$ cat config.mk
export PLATFORM = asap7
export DESIGN_NAME = mem_stage_lsu
export DESIGN_NICKNAME = d
export VERILOG_FILES = /design/src/rtl/mem_stage_lsu.sv
export SDC_FILE = /design/constraint.sdc
export NUM_CORES = 1
export LEC_CHECK = 0
export BUFFER_PORTS_ARGS = -buffer_cell BUFx2_ASAP7_75t_R
export CAP_MARGIN = 30
export CORE_ASPECT_RATIO = 0.9
export CORE_MARGIN = 1
export CORE_UTILIZATION = 30
export CORNER = BC
export DETAILED_ROUTE_END_ITERATION = 7
export REMOVE_ABC_BUFFERS = 1
export SLEW_MARGIN = 5
export SYNTH_ARGS = -nofsm -noshare
export SYNTH_HDL_FRONTEND = slang
export SYNTH_SLANG_ARGS = --single-unit
$ cat constraint.sdc
# times in ps, capacitances in fF
create_clock -name iClk -period 420 [get_ports iClk]
set_clock_uncertainty 5 [all_clocks]
set_input_delay 84 -clock iClk [delete_from_list [all_inputs] [get_ports iClk]]
set_output_delay 84 -clock iClk [all_outputs]
set_load 1 [all_outputs]
$ cat src/rtl/mem_stage_lsu.sv
// Memory-stage load/store unit: turns one MEM-stage load or store into a req/ack
// transaction, stalls the pipeline while it is in flight and formats load data.
module mem_stage_lsu #(
   parameter int TIMEOUT_CYCLES = 255,
   parameter int CNT_W          = 8
) (
   input  logic        iClk,
   input  logic        iRstN,
   input  logic        iMemReadM,
   input  logic        iMemWriteM,
   input  logic [2:0]  iFunct3M,
   input  logic [31:0] iALUOutM,
   input  logic [31:0] iWriteDataM,
   output logic [31:0] oReadDataM,
   output logic        oStallM,
   output logic        oMisalignM,
   output logic        oBusErrM,
   output logic        oMemReq,
   output logic        oMemWe,
   output logic [31:0] oMemAddr,
   output logic [31:0] oMemWData,
   output logic [3:0]  oMemBe,
   input  logic        iMemAck,
   input  logic [31:0] iMemRData
);

   typedef enum logic [1:0] {IDLE, BUSY, DONE} state_t;

   localparam bit               TIMEOUT_EN   = (TIMEOUT_CYCLES != 0);
   localparam logic [CNT_W-1:0] TIMEOUT_LAST = CNT_W'(TIMEOUT_EN ? TIMEOUT_CYCLES - 1 : 0);

   state_t           state;
   logic [CNT_W-1:0] cnt;
   logic [2:0]       funct3_q;
   logic [1:0]       lane_q;

   logic             access;
   logic             fault;
   logic             start;
   logic [3:0]       be_d;
   logic [31:0]      wdata_d;

   function automatic logic [31:0] fmt_load(input logic [2:0]  f3,
                                            input logic [1:0]  lane,
                                            input logic [31:0] word);
      logic [31:0] sh;
      sh = word >> {lane, 3'b000};
      case (f3)
         3'b000:  return {{24{sh[7]}}, sh[7:0]};
         3'b001:  return {{16{sh[15]}}, sh[15:0]};
         3'b100:  return {24'h0, sh[7:0]};
         3'b101:  return {16'h0, sh[15:0]};
         default: return word;
      endcase
   endfunction

   // NOTE: every signal driven here gets a value on every path, so no latch is inferred.
   always_comb begin
      access = iMemReadM | iMemWriteM;
      case (iFunct3M)
         3'b000, 3'b100: fault = 1'b0;
         3'b001, 3'b101: fault = iALUOutM[0];
         3'b010:         fault = |iALUOutM[1:0];
         default:        fault = 1'b1;
      endcase
      start = (state == IDLE) && access && !fault;
   end

   // Stores pick their lanes from the low address bits; loads always fetch the whole word.
   always_comb begin
      be_d    = 4'b1111;
      wdata_d = iWriteDataM;
      if (iMemWriteM) begin
         case (iFunct3M[1:0])
            2'b00: begin
               be_d    = 4'b0001 << iALUOutM[1:0];
               wdata_d = {4{iWriteDataM[7:0]}};
            end
            2'b01: begin
               be_d    = iALUOutM[1] ? 4'b1100 : 4'b0011;
               wdata_d = {2{iWriteDataM[15:0]}};
            end
            default: ;
         endcase
      end
   end

   // Reset gates the combinational flags so nothing upstream is held while in reset.
   assign oStallM    = iRstN & (start | (state == BUSY));
   assign oMisalignM = iRstN & (state == IDLE) & access & fault;

   // NOTE: sequential state uses non-blocking assignments so all registers update together.
   always_ff @(posedge iClk or negedge iRstN) begin
      if (!iRstN) begin
         state      <= IDLE;
         cnt        <= '0;
         funct3_q   <= '0;
         lane_q     <= '0;
         oReadDataM <= '0;
         oBusErrM   <= 1'b0;
         oMemReq    <= 1'b0;
         oMemWe     <= 1'b0;
         oMemAddr   <= '0;
         oMemWData  <= '0;
         oMemBe     <= '0;
      end else begin
         case (state)
            IDLE: begin
               if (start) begin
                  oMemReq   <= 1'b1;
                  oMemWe    <= iMemWriteM;
                  oMemAddr  <= {iALUOutM[31:2], 2'b00};
                  oMemBe    <= be_d;
                  oMemWData <= wdata_d;
                  funct3_q  <= iFunct3M;
                  lane_q    <= iALUOutM[1:0];
                  cnt       <= '0;
                  state     <= BUSY;
               end
            end
            BUSY: begin
               cnt <= cnt + CNT_W'(1);
               // An ack in the last allowed cycle still completes normally.
               if (iMemAck) begin
                  oMemReq <= 1'b0;
                  if (!oMemWe) oReadDataM <= fmt_load(funct3_q, lane_q, iMemRData);
                  state   <= DONE;
               end else if (TIMEOUT_EN && cnt == TIMEOUT_LAST) begin
                  oMemReq    <= 1'b0;
                  oReadDataM <= '0;
                  oBusErrM   <= 1'b1;
                  state      <= DONE;
               end
            end
            DONE: begin
               oBusErrM <= 1'b0;
               cnt      <= '0;
               state    <= IDLE;
            end
            default: state <= IDLE;
         endcase
      end
   end

endmodule

==> results of run 1 <==
[cell usage after synthesis (2+ instances only)]
master       count  area (um2)
AND2x2         103       9.010
OAI21x1          5      0.5832
AO32x1          15       1.750
AOI21x1          5      0.5832
NOR2x1           4      0.3499
OR3x1            6      0.5249
DFFASRHQNx1    116       43.97
NAND2x1         17       1.487
INVx1          117       5.118
AND4x1           4      0.4082
AO221x2         16       2.566
BUFx3            9      0.7873
BUFx6f           3      0.4374
AO221x1         10       1.458
OA21x2          20       2.041
AOI211x1         2      0.3499
OR2x2            3      0.2624
INVx2            2      0.1166
AND3x1          17       1.487
AO21x1         122       10.67
OR4x1            3      0.3062
AO22x1           2      0.2624
BUFx2           33       2.406
AO222x2          8       1.400
OA211x2         25       2.916
[per-layer routing]
layer	global-route usage	vias to the layer above	part of all wire	wire length, um
M1	-	2782	-	-
M3	0.1365	562	0.43	1046
M5	0.02090	0	0.037	90
M7	0	-	0	0
M6	0	0	0	0
M4	0.04350	93	0.14	354
M2	0.1806	4111	0.39	960
[final timing paths]
check | start | to | slack, ps | cells past startpoint
max reg2reg | state[1] | oMemWData[20] | 142 | 5
max in group asynchronous | iRstN | oMemBe[3] | 262 | 2
max | state[0] | oStallM | 103 | 4
min reg2reg | oMemReq | oMemReq | 34 | 1
min in group iClk | iFunct3M[2] | funct3_q[2] | 33 | 2
min | iRstN | oReadDataM[29] | 9 | 1
[final cells by class]
cell class / instances / area (um2)
fill: 1569 / 185.5
sequential: 116 / 43.97
multi-input combinational: 396 / 39.83
timing repair buffer: 211 / 15.59
inverter: 119 / 5.234
tie: 118 / 5.161
clock buffer: 20 / 4.010
tap: 122 / 3.558
clock inverter: 11 / 1.283
[stage by stage]
step | total power, uW | util
floorplan | 1213 | -
global placement | 1480 | 0.3726
detailed placement | 1483 | 0.3726
CTS | 1973 | 0.3900
global route | 2034 | 0.3900
finish | 1960 | 0.3900
[state kept, by name (all words and copies together), names as in the netlist]
signal,count
oMemReq,1
lane_q,2
oMemBe,4
funct3_q,3
state,2
oReadDataM,32
oMemAddr,30
cnt,8
oMemWe,1
oMemWData,32
oBusErrM,1
[cell families after synthesis]
| group | share of synthesized area |
|---|---|
| and+or+nand+nor | 0.1547 |
| xor gates and xnor gates | 0.001729 |
| buffers and inverters | 0.09558 |
| AOI/OAI and AO/OA | 0.2729 |
| DFF | 0.4741 |
| other | 0.0009432 |
[power breakdown]
group	total (uW)	switching, uW	leakage (uW)	internal [uW]
registers	686	82.7	0.0132	604
clock network	490	204	0.00465	285
logic	785	374	0.0391	410
[critical path, delay by kind of cell (launching register included)]
kind / cells / cell delay, ps
flops: 1 / 66
buf+inv: 2 / 39
simple gates: 1 / 38
compound gates: 1 / 23
==> flow_metrics.tcl, run 1 <==
set metrics [dict create \
    status "finished, final reports clean" \
    syn_to_final_growth_pct 27.92 \
    grt_max_degree 112 \
    antenna_left 0 \
    clock_latency_ps 61 \
    tritoncts "done" \
    worst-setup-path-type "register to output pin" \
    first_iter_violations 223 \
    postCtsSetupRepairBufs 0 \
    fp-row-count 61 \
    worst_pin_slew_ps 314.9 \
    slew_viol_final 0 \
    place_congestion 0.5491 \
    postSynth.asyncResetShare 1.000 \
    max_freq_mhz 3152 \
    setup_ws_ps 102.7 \
    crit_path_top_delay_cell "DFFASRHQNx1" \
    ios 209 \
    clock_sinks 116 \
    syn_inst 678 \
    dp_hpwl_um 1767 \
    required_ps 331 \
    vias_per_cell 6.782 \
    finalHoldViolations 0 \
    min_period_over_period 0.7554 \
    whs_ps 8.924 \
    die_h_um 18.68 \
    cts_buffer_depth 2 \
    drive_gt1_frac 0.4268 \
    route.detailed.drc 0 \
    cts_max_level 4 \
    layout_common_cells "205 x BUFx2, 122 x AO21x1, 117 x INVx1" \
    synth_area_um2 92.74 \
    core_um2 304.2 \
    antenna_cells 0 \
    fin_cells 1113 \
    powerDensity_mw_per_mm2 16520 \
    final_nets 1083 \
    seq_area_frac_synth 0.4741 \
    maxCapViolations 0 \
    drt-total-wl_um 2450 \
    rsz0062_at_grt "no" \
    grt_pass1_vias 6960 \
    synth_area_per_cell_um2 0.1368 \
    synthFlopType "DFFASRHQNx1" \
    gr-total-overflow 0 \
    dieArea_um2 383.6 \
    hold_path_class "input pin to async pin" \
    post_dp_cell_area_um2 113.3 \
    arrival_ps 228 \
    slew_headroom 0.01601 \
    final_common_cell "BUFx2" \
    start_util 0.3049 \
    slowest_delay_ps 66 \
    dp_slack_ps 114.6 \
    die_width_um 20.53 \
    cts_resized 0 \
    finalSetupTns_ps 0 \
    path_clk_slew_ps 14 \
    cts_buffers 17 \
    drtPass1Iterations 4 \
    design_area_um2 118.6 \
    cp_max_fo 17 \
    critPathLaunchType "register" \
    port_buffers 206 \
    end_kind "output pin" \
    hold_buffers 0 \
    setup_violations 0 \
    num_vias 7548 \
    grt_pass1_wl_um 3742 \
    synth-seq-cells 116 \
    ys_warn_count 1 \
    gr-usage-all-layers 0.07700 \
    cts-root-buf "BUFx4" \
    wire_per_inst_um 2.201 \
    path_cells "INVx2, AND2x2, OA21x2, BUFx2" \
    p_leak_uw 0.05698 \
    ir_drop_mv 4.160 \
    yosysUniqueCellTypes 36 \
    final.min_clock_period_ps 317.3 \
    dp.cells 1082 \
]
No activity file was read; power rests on OpenSTA's default activity.
==> run 2, diff against run 1 <==
- clock period: 420 -> 310 ps (I/O delays scaled with it)
==> run 2 against run 1 <==
  * Via count increased by 0.76%
  * Sequential share of layout area shrank 0.90 points
  * Hold slack better by 2.4 ps
  * Clock power grew 39%
  * Final area up 2.5%
  * Worst setup slack worse by 86 ps
  * Non-clock buffer count increased by 8
  * Register-to-register slack lost 70 ps
  * Critical path type unchanged
  * Critical endpoint unchanged
==> flow_metrics.tcl, run 2 (synthesized netlist as in run 1, its figures left out) <==
set metrics [dict create \
    status "finished, final reports clean" \
    wire_per_inst_um 2.180 \
    ir_drop_mv 4.828 \
    cts_buffers 17 \
    pwr-share-comb 0.403 \
    die_h_um 18.68 \
    path_cells "AND2x2, OA21x2, BUFx2" \
    drtPass1Iterations 4 \
    powerDensity_mw_per_mm2 22000 \
    cts_resized 0 \
    vias_per_cell 6.778 \
    reg.largest.list "oMemWData (32), oReadDataM (32), oMemAddr (30)" \
    tritoncts "done" \
    path_clk_slew_ps 12 \
    setup_violations 0 \
    port_buffers 206 \
    p_leak_uw 0.05773 \
    dieArea_um2 383.6 \
    gr-total-overflow 0 \
    die_width_um 20.53 \
    final_nets 1091 \
    clock_sinks 116 \
    num_vias 7605 \
    cts-root-buf "BUFx4" \
    top_usage_layer "M2" \
    first_iter_violations 258 \
    drive_gt1_frac 0.4320 \
    grt_pass1_wl_um 3697 \
    hold_depth 2 \
    finalHoldViolations 0 \
    worst_pin_slew_ps 149.0 \
    pwr-share-clk 0.254 \
    p_switching_uw 946.8 \
    drt-total-wl_um 2446 \
    seqPwrFrac 0.343 \
    maxCapViolations 0 \
    grt_use_m4 0.04310 \
    end_kind "output pin" \
    hold_path_class "input pin to register" \
    setup_ws_ps 16.58 \
    grt_use_m3 0.1323 \
    grt_pass1_vias 6855 \
    required_ps 243 \
    dp_slack_ps 56.26 \
    antenna_left 0 \
    grt_max_degree 94 \
    arrival_ps 226 \
    worst-setup-path-type "register to output pin" \
    slew_headroom 0.5342 \
    slew_viol_final 0 \
    rsz0062_at_grt "no" \
    critPathLaunchType "register" \
    fp-row-count 61 \
    swShare 0.3540 \
    slowest_delay_ps 74 \
    reg2regPathDepth 5 \
    syn_to_final_growth_pct 31.11 \
    min_period_over_period 0.9465 \
    cts_max_level 4 \
    layout_common_cells "207 x BUFx2, 122 x AO21x1, 117 x INVx1" \
    antenna_cells 0 \
    cts_buffer_depth 2 \
    final_common_cell "BUFx2" \
    gr-usage-all-layers 0.07635 \
    crit_path_top_delay_cell "DFFASRHQNx1" \
    clock_latency_ps 62 \
    start_util 0.3049 \
    place_congestion 0.5596 \
    ios 209 \
    max_freq_mhz 3408 \
    cp_max_fo 17 \
    design_area_um2 121.6 \
    r2r_start "state[1]" \
    final.min_clock_period_ps 293.4 \
    p_int_uw 1728 \
    route.detailed.drc 0 \
    post_dp_cell_area_um2 113.9 \
    worstHoldStart "iFunct3M[2]" \
    grt.m2_usage 0.1823 \
    dp_hpwl_um 1785 \
    core_um2 304.2 \
    critical_path.startpoint "state[1]" \
]
==> run 2: cell count changes in the layout (fill, tap and decap cells not counted), sizes merged <==
cell / before / now
BUF: 231 / 236
INV: 129 / 123
CKINVDC: 1 / 11
==> run 2: layer usage <==
metal | wire length [um] | part of all wire
M2 | 989 | 0.40
M3 | 1029 | 0.42
M4 | 331 | 0.14
M5 | 95 | 0.039
M6 | 0 | 0
M7 | 0 | 0
==> run 2: final timing paths <==
kind,to,slack (ps)
min,funct3_q[2],11
max,oStallM,17
max in group asynchronous,oReadDataM[1],215
min in group asynchronous,oReadDataM[29],16
max reg2reg,oMemWData[26],72
min reg2reg,oMemBe[0],35
==> run 2: stage by stage <==
stage / TNS [ps] / cells / hold WS [ps] / total power, uW / util
after floorplan: -1836 / 749 / 32.16 / 1643 / -
after global placement: 0 / 1088 / 34.34 / 2010 / 0.3746
after detailed placement: 0 / 1088 / 34.60 / 2013 / 0.3746
after CTS: 0 / 1122 / 8.789 / 2695 / 0.3998
after global routing: 0 / 1122 / 8.350 / 2775 / 0.3998
final: 0 / 1122 / 11.28 / 2675 / 0.3998
==> run 2: worst max-delay path: cells and delay by family, from the launching register on <==
kind | cells | cell delay, ps
flip-flops | 1 | 74
buffers and inverters | 1 | 15
AO/OA/AOI/OAI | 1 | 25
AND/OR/NAND/NOR | 1 | 47
==> run 2: final cells by class <==
cell class	instances	area [um2]
Clock inverter	15	4.155
Tie cell	118	5.161
Clock buffer	17	3.368
Fill cell	1563	182.6
Multi-Input combinational cell	396	39.83
Sequential cell	116	43.97
Inverter	119	5.234
Timing Repair Buffer	219	16.32
Tap cell	122	3.558
==> run 2: timing repair <==
item                                    CTS  global route
setup buffers                             0             0
hold buffers                              2             0
endpoints found under the setup margin    0             0
hold endpoints to repair                  3             0
==> run 2: power by group through the flow <==
stage                     Combinational (uW)  Sequential (uW)  Clock (uW)
after floorplan                          709              934           0
after global placement                  1080              928           0
after detailed placement                1080              928           0
after CTS                               1090              919         688
after global routing                    1140              929         706
final                                   1080              918         679
==> run 3, diff against run 2 <==
- CORE_UTILIZATION: 30 -> 40
- PLACE_DENSITY_LB_ADDON: unset -> 0.08
==> run 3 against run 2 <==
  * Maximum frequency rose by 0.68%
  * Worst setup slack gained 2.0 ps
  * Critical path depth is 1 higher
  * Via count is 2.1% lower
  * Clock power decreased by 1%
  * Die area decreased by 23%
  * Critical endpoint unchanged
  * Highest routed layer unchanged
==> flow_metrics.tcl, run 3 (synthesized netlist as in run 1, its figures left out) <==
set metrics [dict create \
    ios 209 \
    drive_gt1_frac 0.4320 \
    rsz0062_at_grt "no" \
    dp_slack_ps 71.11 \
    fp-row-count 53 \
    syn_to_final_growth_pct 28.20 \
    status "finished, final reports clean" \
    tritoncts "done" \
    top_layer "M5" \
    final_nets 1091 \
    grt_pass1_wl_um 3568 \
    gr-total-overflow 0 \
    required_ps 243 \
    grt_max_degree 67 \
    port_buffers 206 \
    p_leak_uw 0.05764 \
    cts_buffer_depth 2 \
    antenna_left 0 \
    clock_sinks 116 \
    clock_latency_ps 62 \
    m3WireLength_um 1025 \
    num_vias 7445 \
    finalSetupTns_ps 0 \
    r2r-end "oMemBe[2]" \
    wl_m2_um 911 \
    dp_hpwl_um 1650 \
    layout_common_cells "206 x BUFx2, 122 x AO21x1, 117 x INVx1" \
    cp_max_fo 17 \
    hold_path_class "input pin to async pin" \
    slew_headroom 0.5964 \
    max_freq_mhz 3431 \
    fin_total_pwr_uw 2659 \
    regArea_um2 43.97 \
    reg.largest.list "oMemWData (32), oReadDataM (32), oMemAddr (30)" \
    start_util 0.4055 \
    gr-usage-all-layers 0.09502 \
    maxCapViolations 0 \
    cts_buffers 17 \
    worst_pin_slew_ps 129.2 \
    postCtsSetupRepairBufs 0 \
    final_common_cell "BUFx2" \
    dp.cells 1073 \
    place_congestion 0.5535 \
    ir_drop_mv 5.693 \
    vias_per_cell 6.731 \
    path_clk_slew_ps 11 \
    die_width_um 18.05 \
    drtPass1Iterations 4 \
    m4_length_um 225 \
    min_period_over_period 0.9401 \
    wire_per_inst_um 2.085 \
    slew_viol_final 0 \
    cts_max_level 4 \
    worst-setup-path-type "register to output pin" \
    whs_ps 9.284 \
    fillCellCount 1345 \
    first_iter_violations 193 \
    dieArea_um2 296.8 \
    powerDensity_mw_per_mm2 22360 \
    reg2regPathDepth 5 \
    multiInputGateArea_um2 39.83 \
    r2r_start "state[1]" \
    finalHoldViolations 0 \
    route.detailed.drc 0 \
    regToRegSetupSlack_ps 64 \
    grt_pass1_vias 7086 \
    fin_cells 1106 \
    setup_ws_ps 18.56 \
    cts-root-buf "BUFx4" \
    final.min_clock_period_ps 291.4 \
    arrival_ps 224 \
    die_h_um 16.45 \
    end_kind "output pin" \
    drt-total-wl_um 2306 \
    critPathLaunchType "register" \
    core_um2 228.7 \
    setup_violations 0 \
    antenna_cells 0 \
]
run 3: cell count changes in the layout (fill, tap and decap cells not counted):
cell / previous run / this run
CKINVDCx6p67: 8 / 0
INVx4: 1 / 6
BUFx6f: 3 / 2
BUFx2: 207 / 206
BUFx3: 9 / 11
INVx3: 0 / 1
BUFx12: 0 / 2
INVx5: 3 / 4
CKINVDCx5p33: 3 / 1
BUFx8: 0 / 1
run 3: metal layers:
layer | track usage | up-vias
M1 | - | 2799
M2 | 0.2180 | 4034
M3 | 0.1780 | 479
M4 | 0.03741 | 133
M5 | 0.03666 | 0
M6 | 0 | 0
M7 | 0 | -
run 3: layout make-up:
class	count	share of cell area
clock buffer	20	0.03372
tap	106	0.02600
tie	118	0.04341
timing repair buffer	219	0.1368
sequential	116	0.3698
clock inverter	12	0.01116
multi-input combinational	396	0.3350
inverter	119	0.04402
run 3: repair_timing:
item                      CTS  global route
hold endpoints to repair   17             0
resized for setup           0             0
hold buffers                1             0
run 3: metrics by stage:
stage	cell area, um2	util
4_1_cts	118.9	0.5198
5_1_grt	118.9	0.5198
2_1_floorplan	94.19	-
3_5_place_dp	113.5	0.4962
6_report	118.9	0.5198
3_3_place_gp	113.5	0.4962
run 3: report_power, final:
| group | total [uW] | switching [uW] | internal [uW] | leakage (uW) |
|---|---|---|---|---|
| sequential | 922 | 105 | 817 | 0.0132 |
| combinational | 1070 | 510 | 558 | 0.0398 |
| clock | 669 | 281 | 388 | 0.00468 |
run 3: how the worst max path moves through the flow:
stage                           start            end
after global routing         state[0]        oStallM
final                        state[0]        oStallM
after detailed placement  iALUOutM[0]  oMemWData[23]
after CTS                    state[0]        oStallM
after floorplan           iFunct3M[0]      oMemBe[0]
after global placement    iALUOutM[1]  oMemWData[21]
run 3: critical path: stages, from the launching register on:
cell and delay [ps]:
DFFASRHQNx1 64, INVx2 23, AND2x2 36, OA21x2 23, BUFx2 13
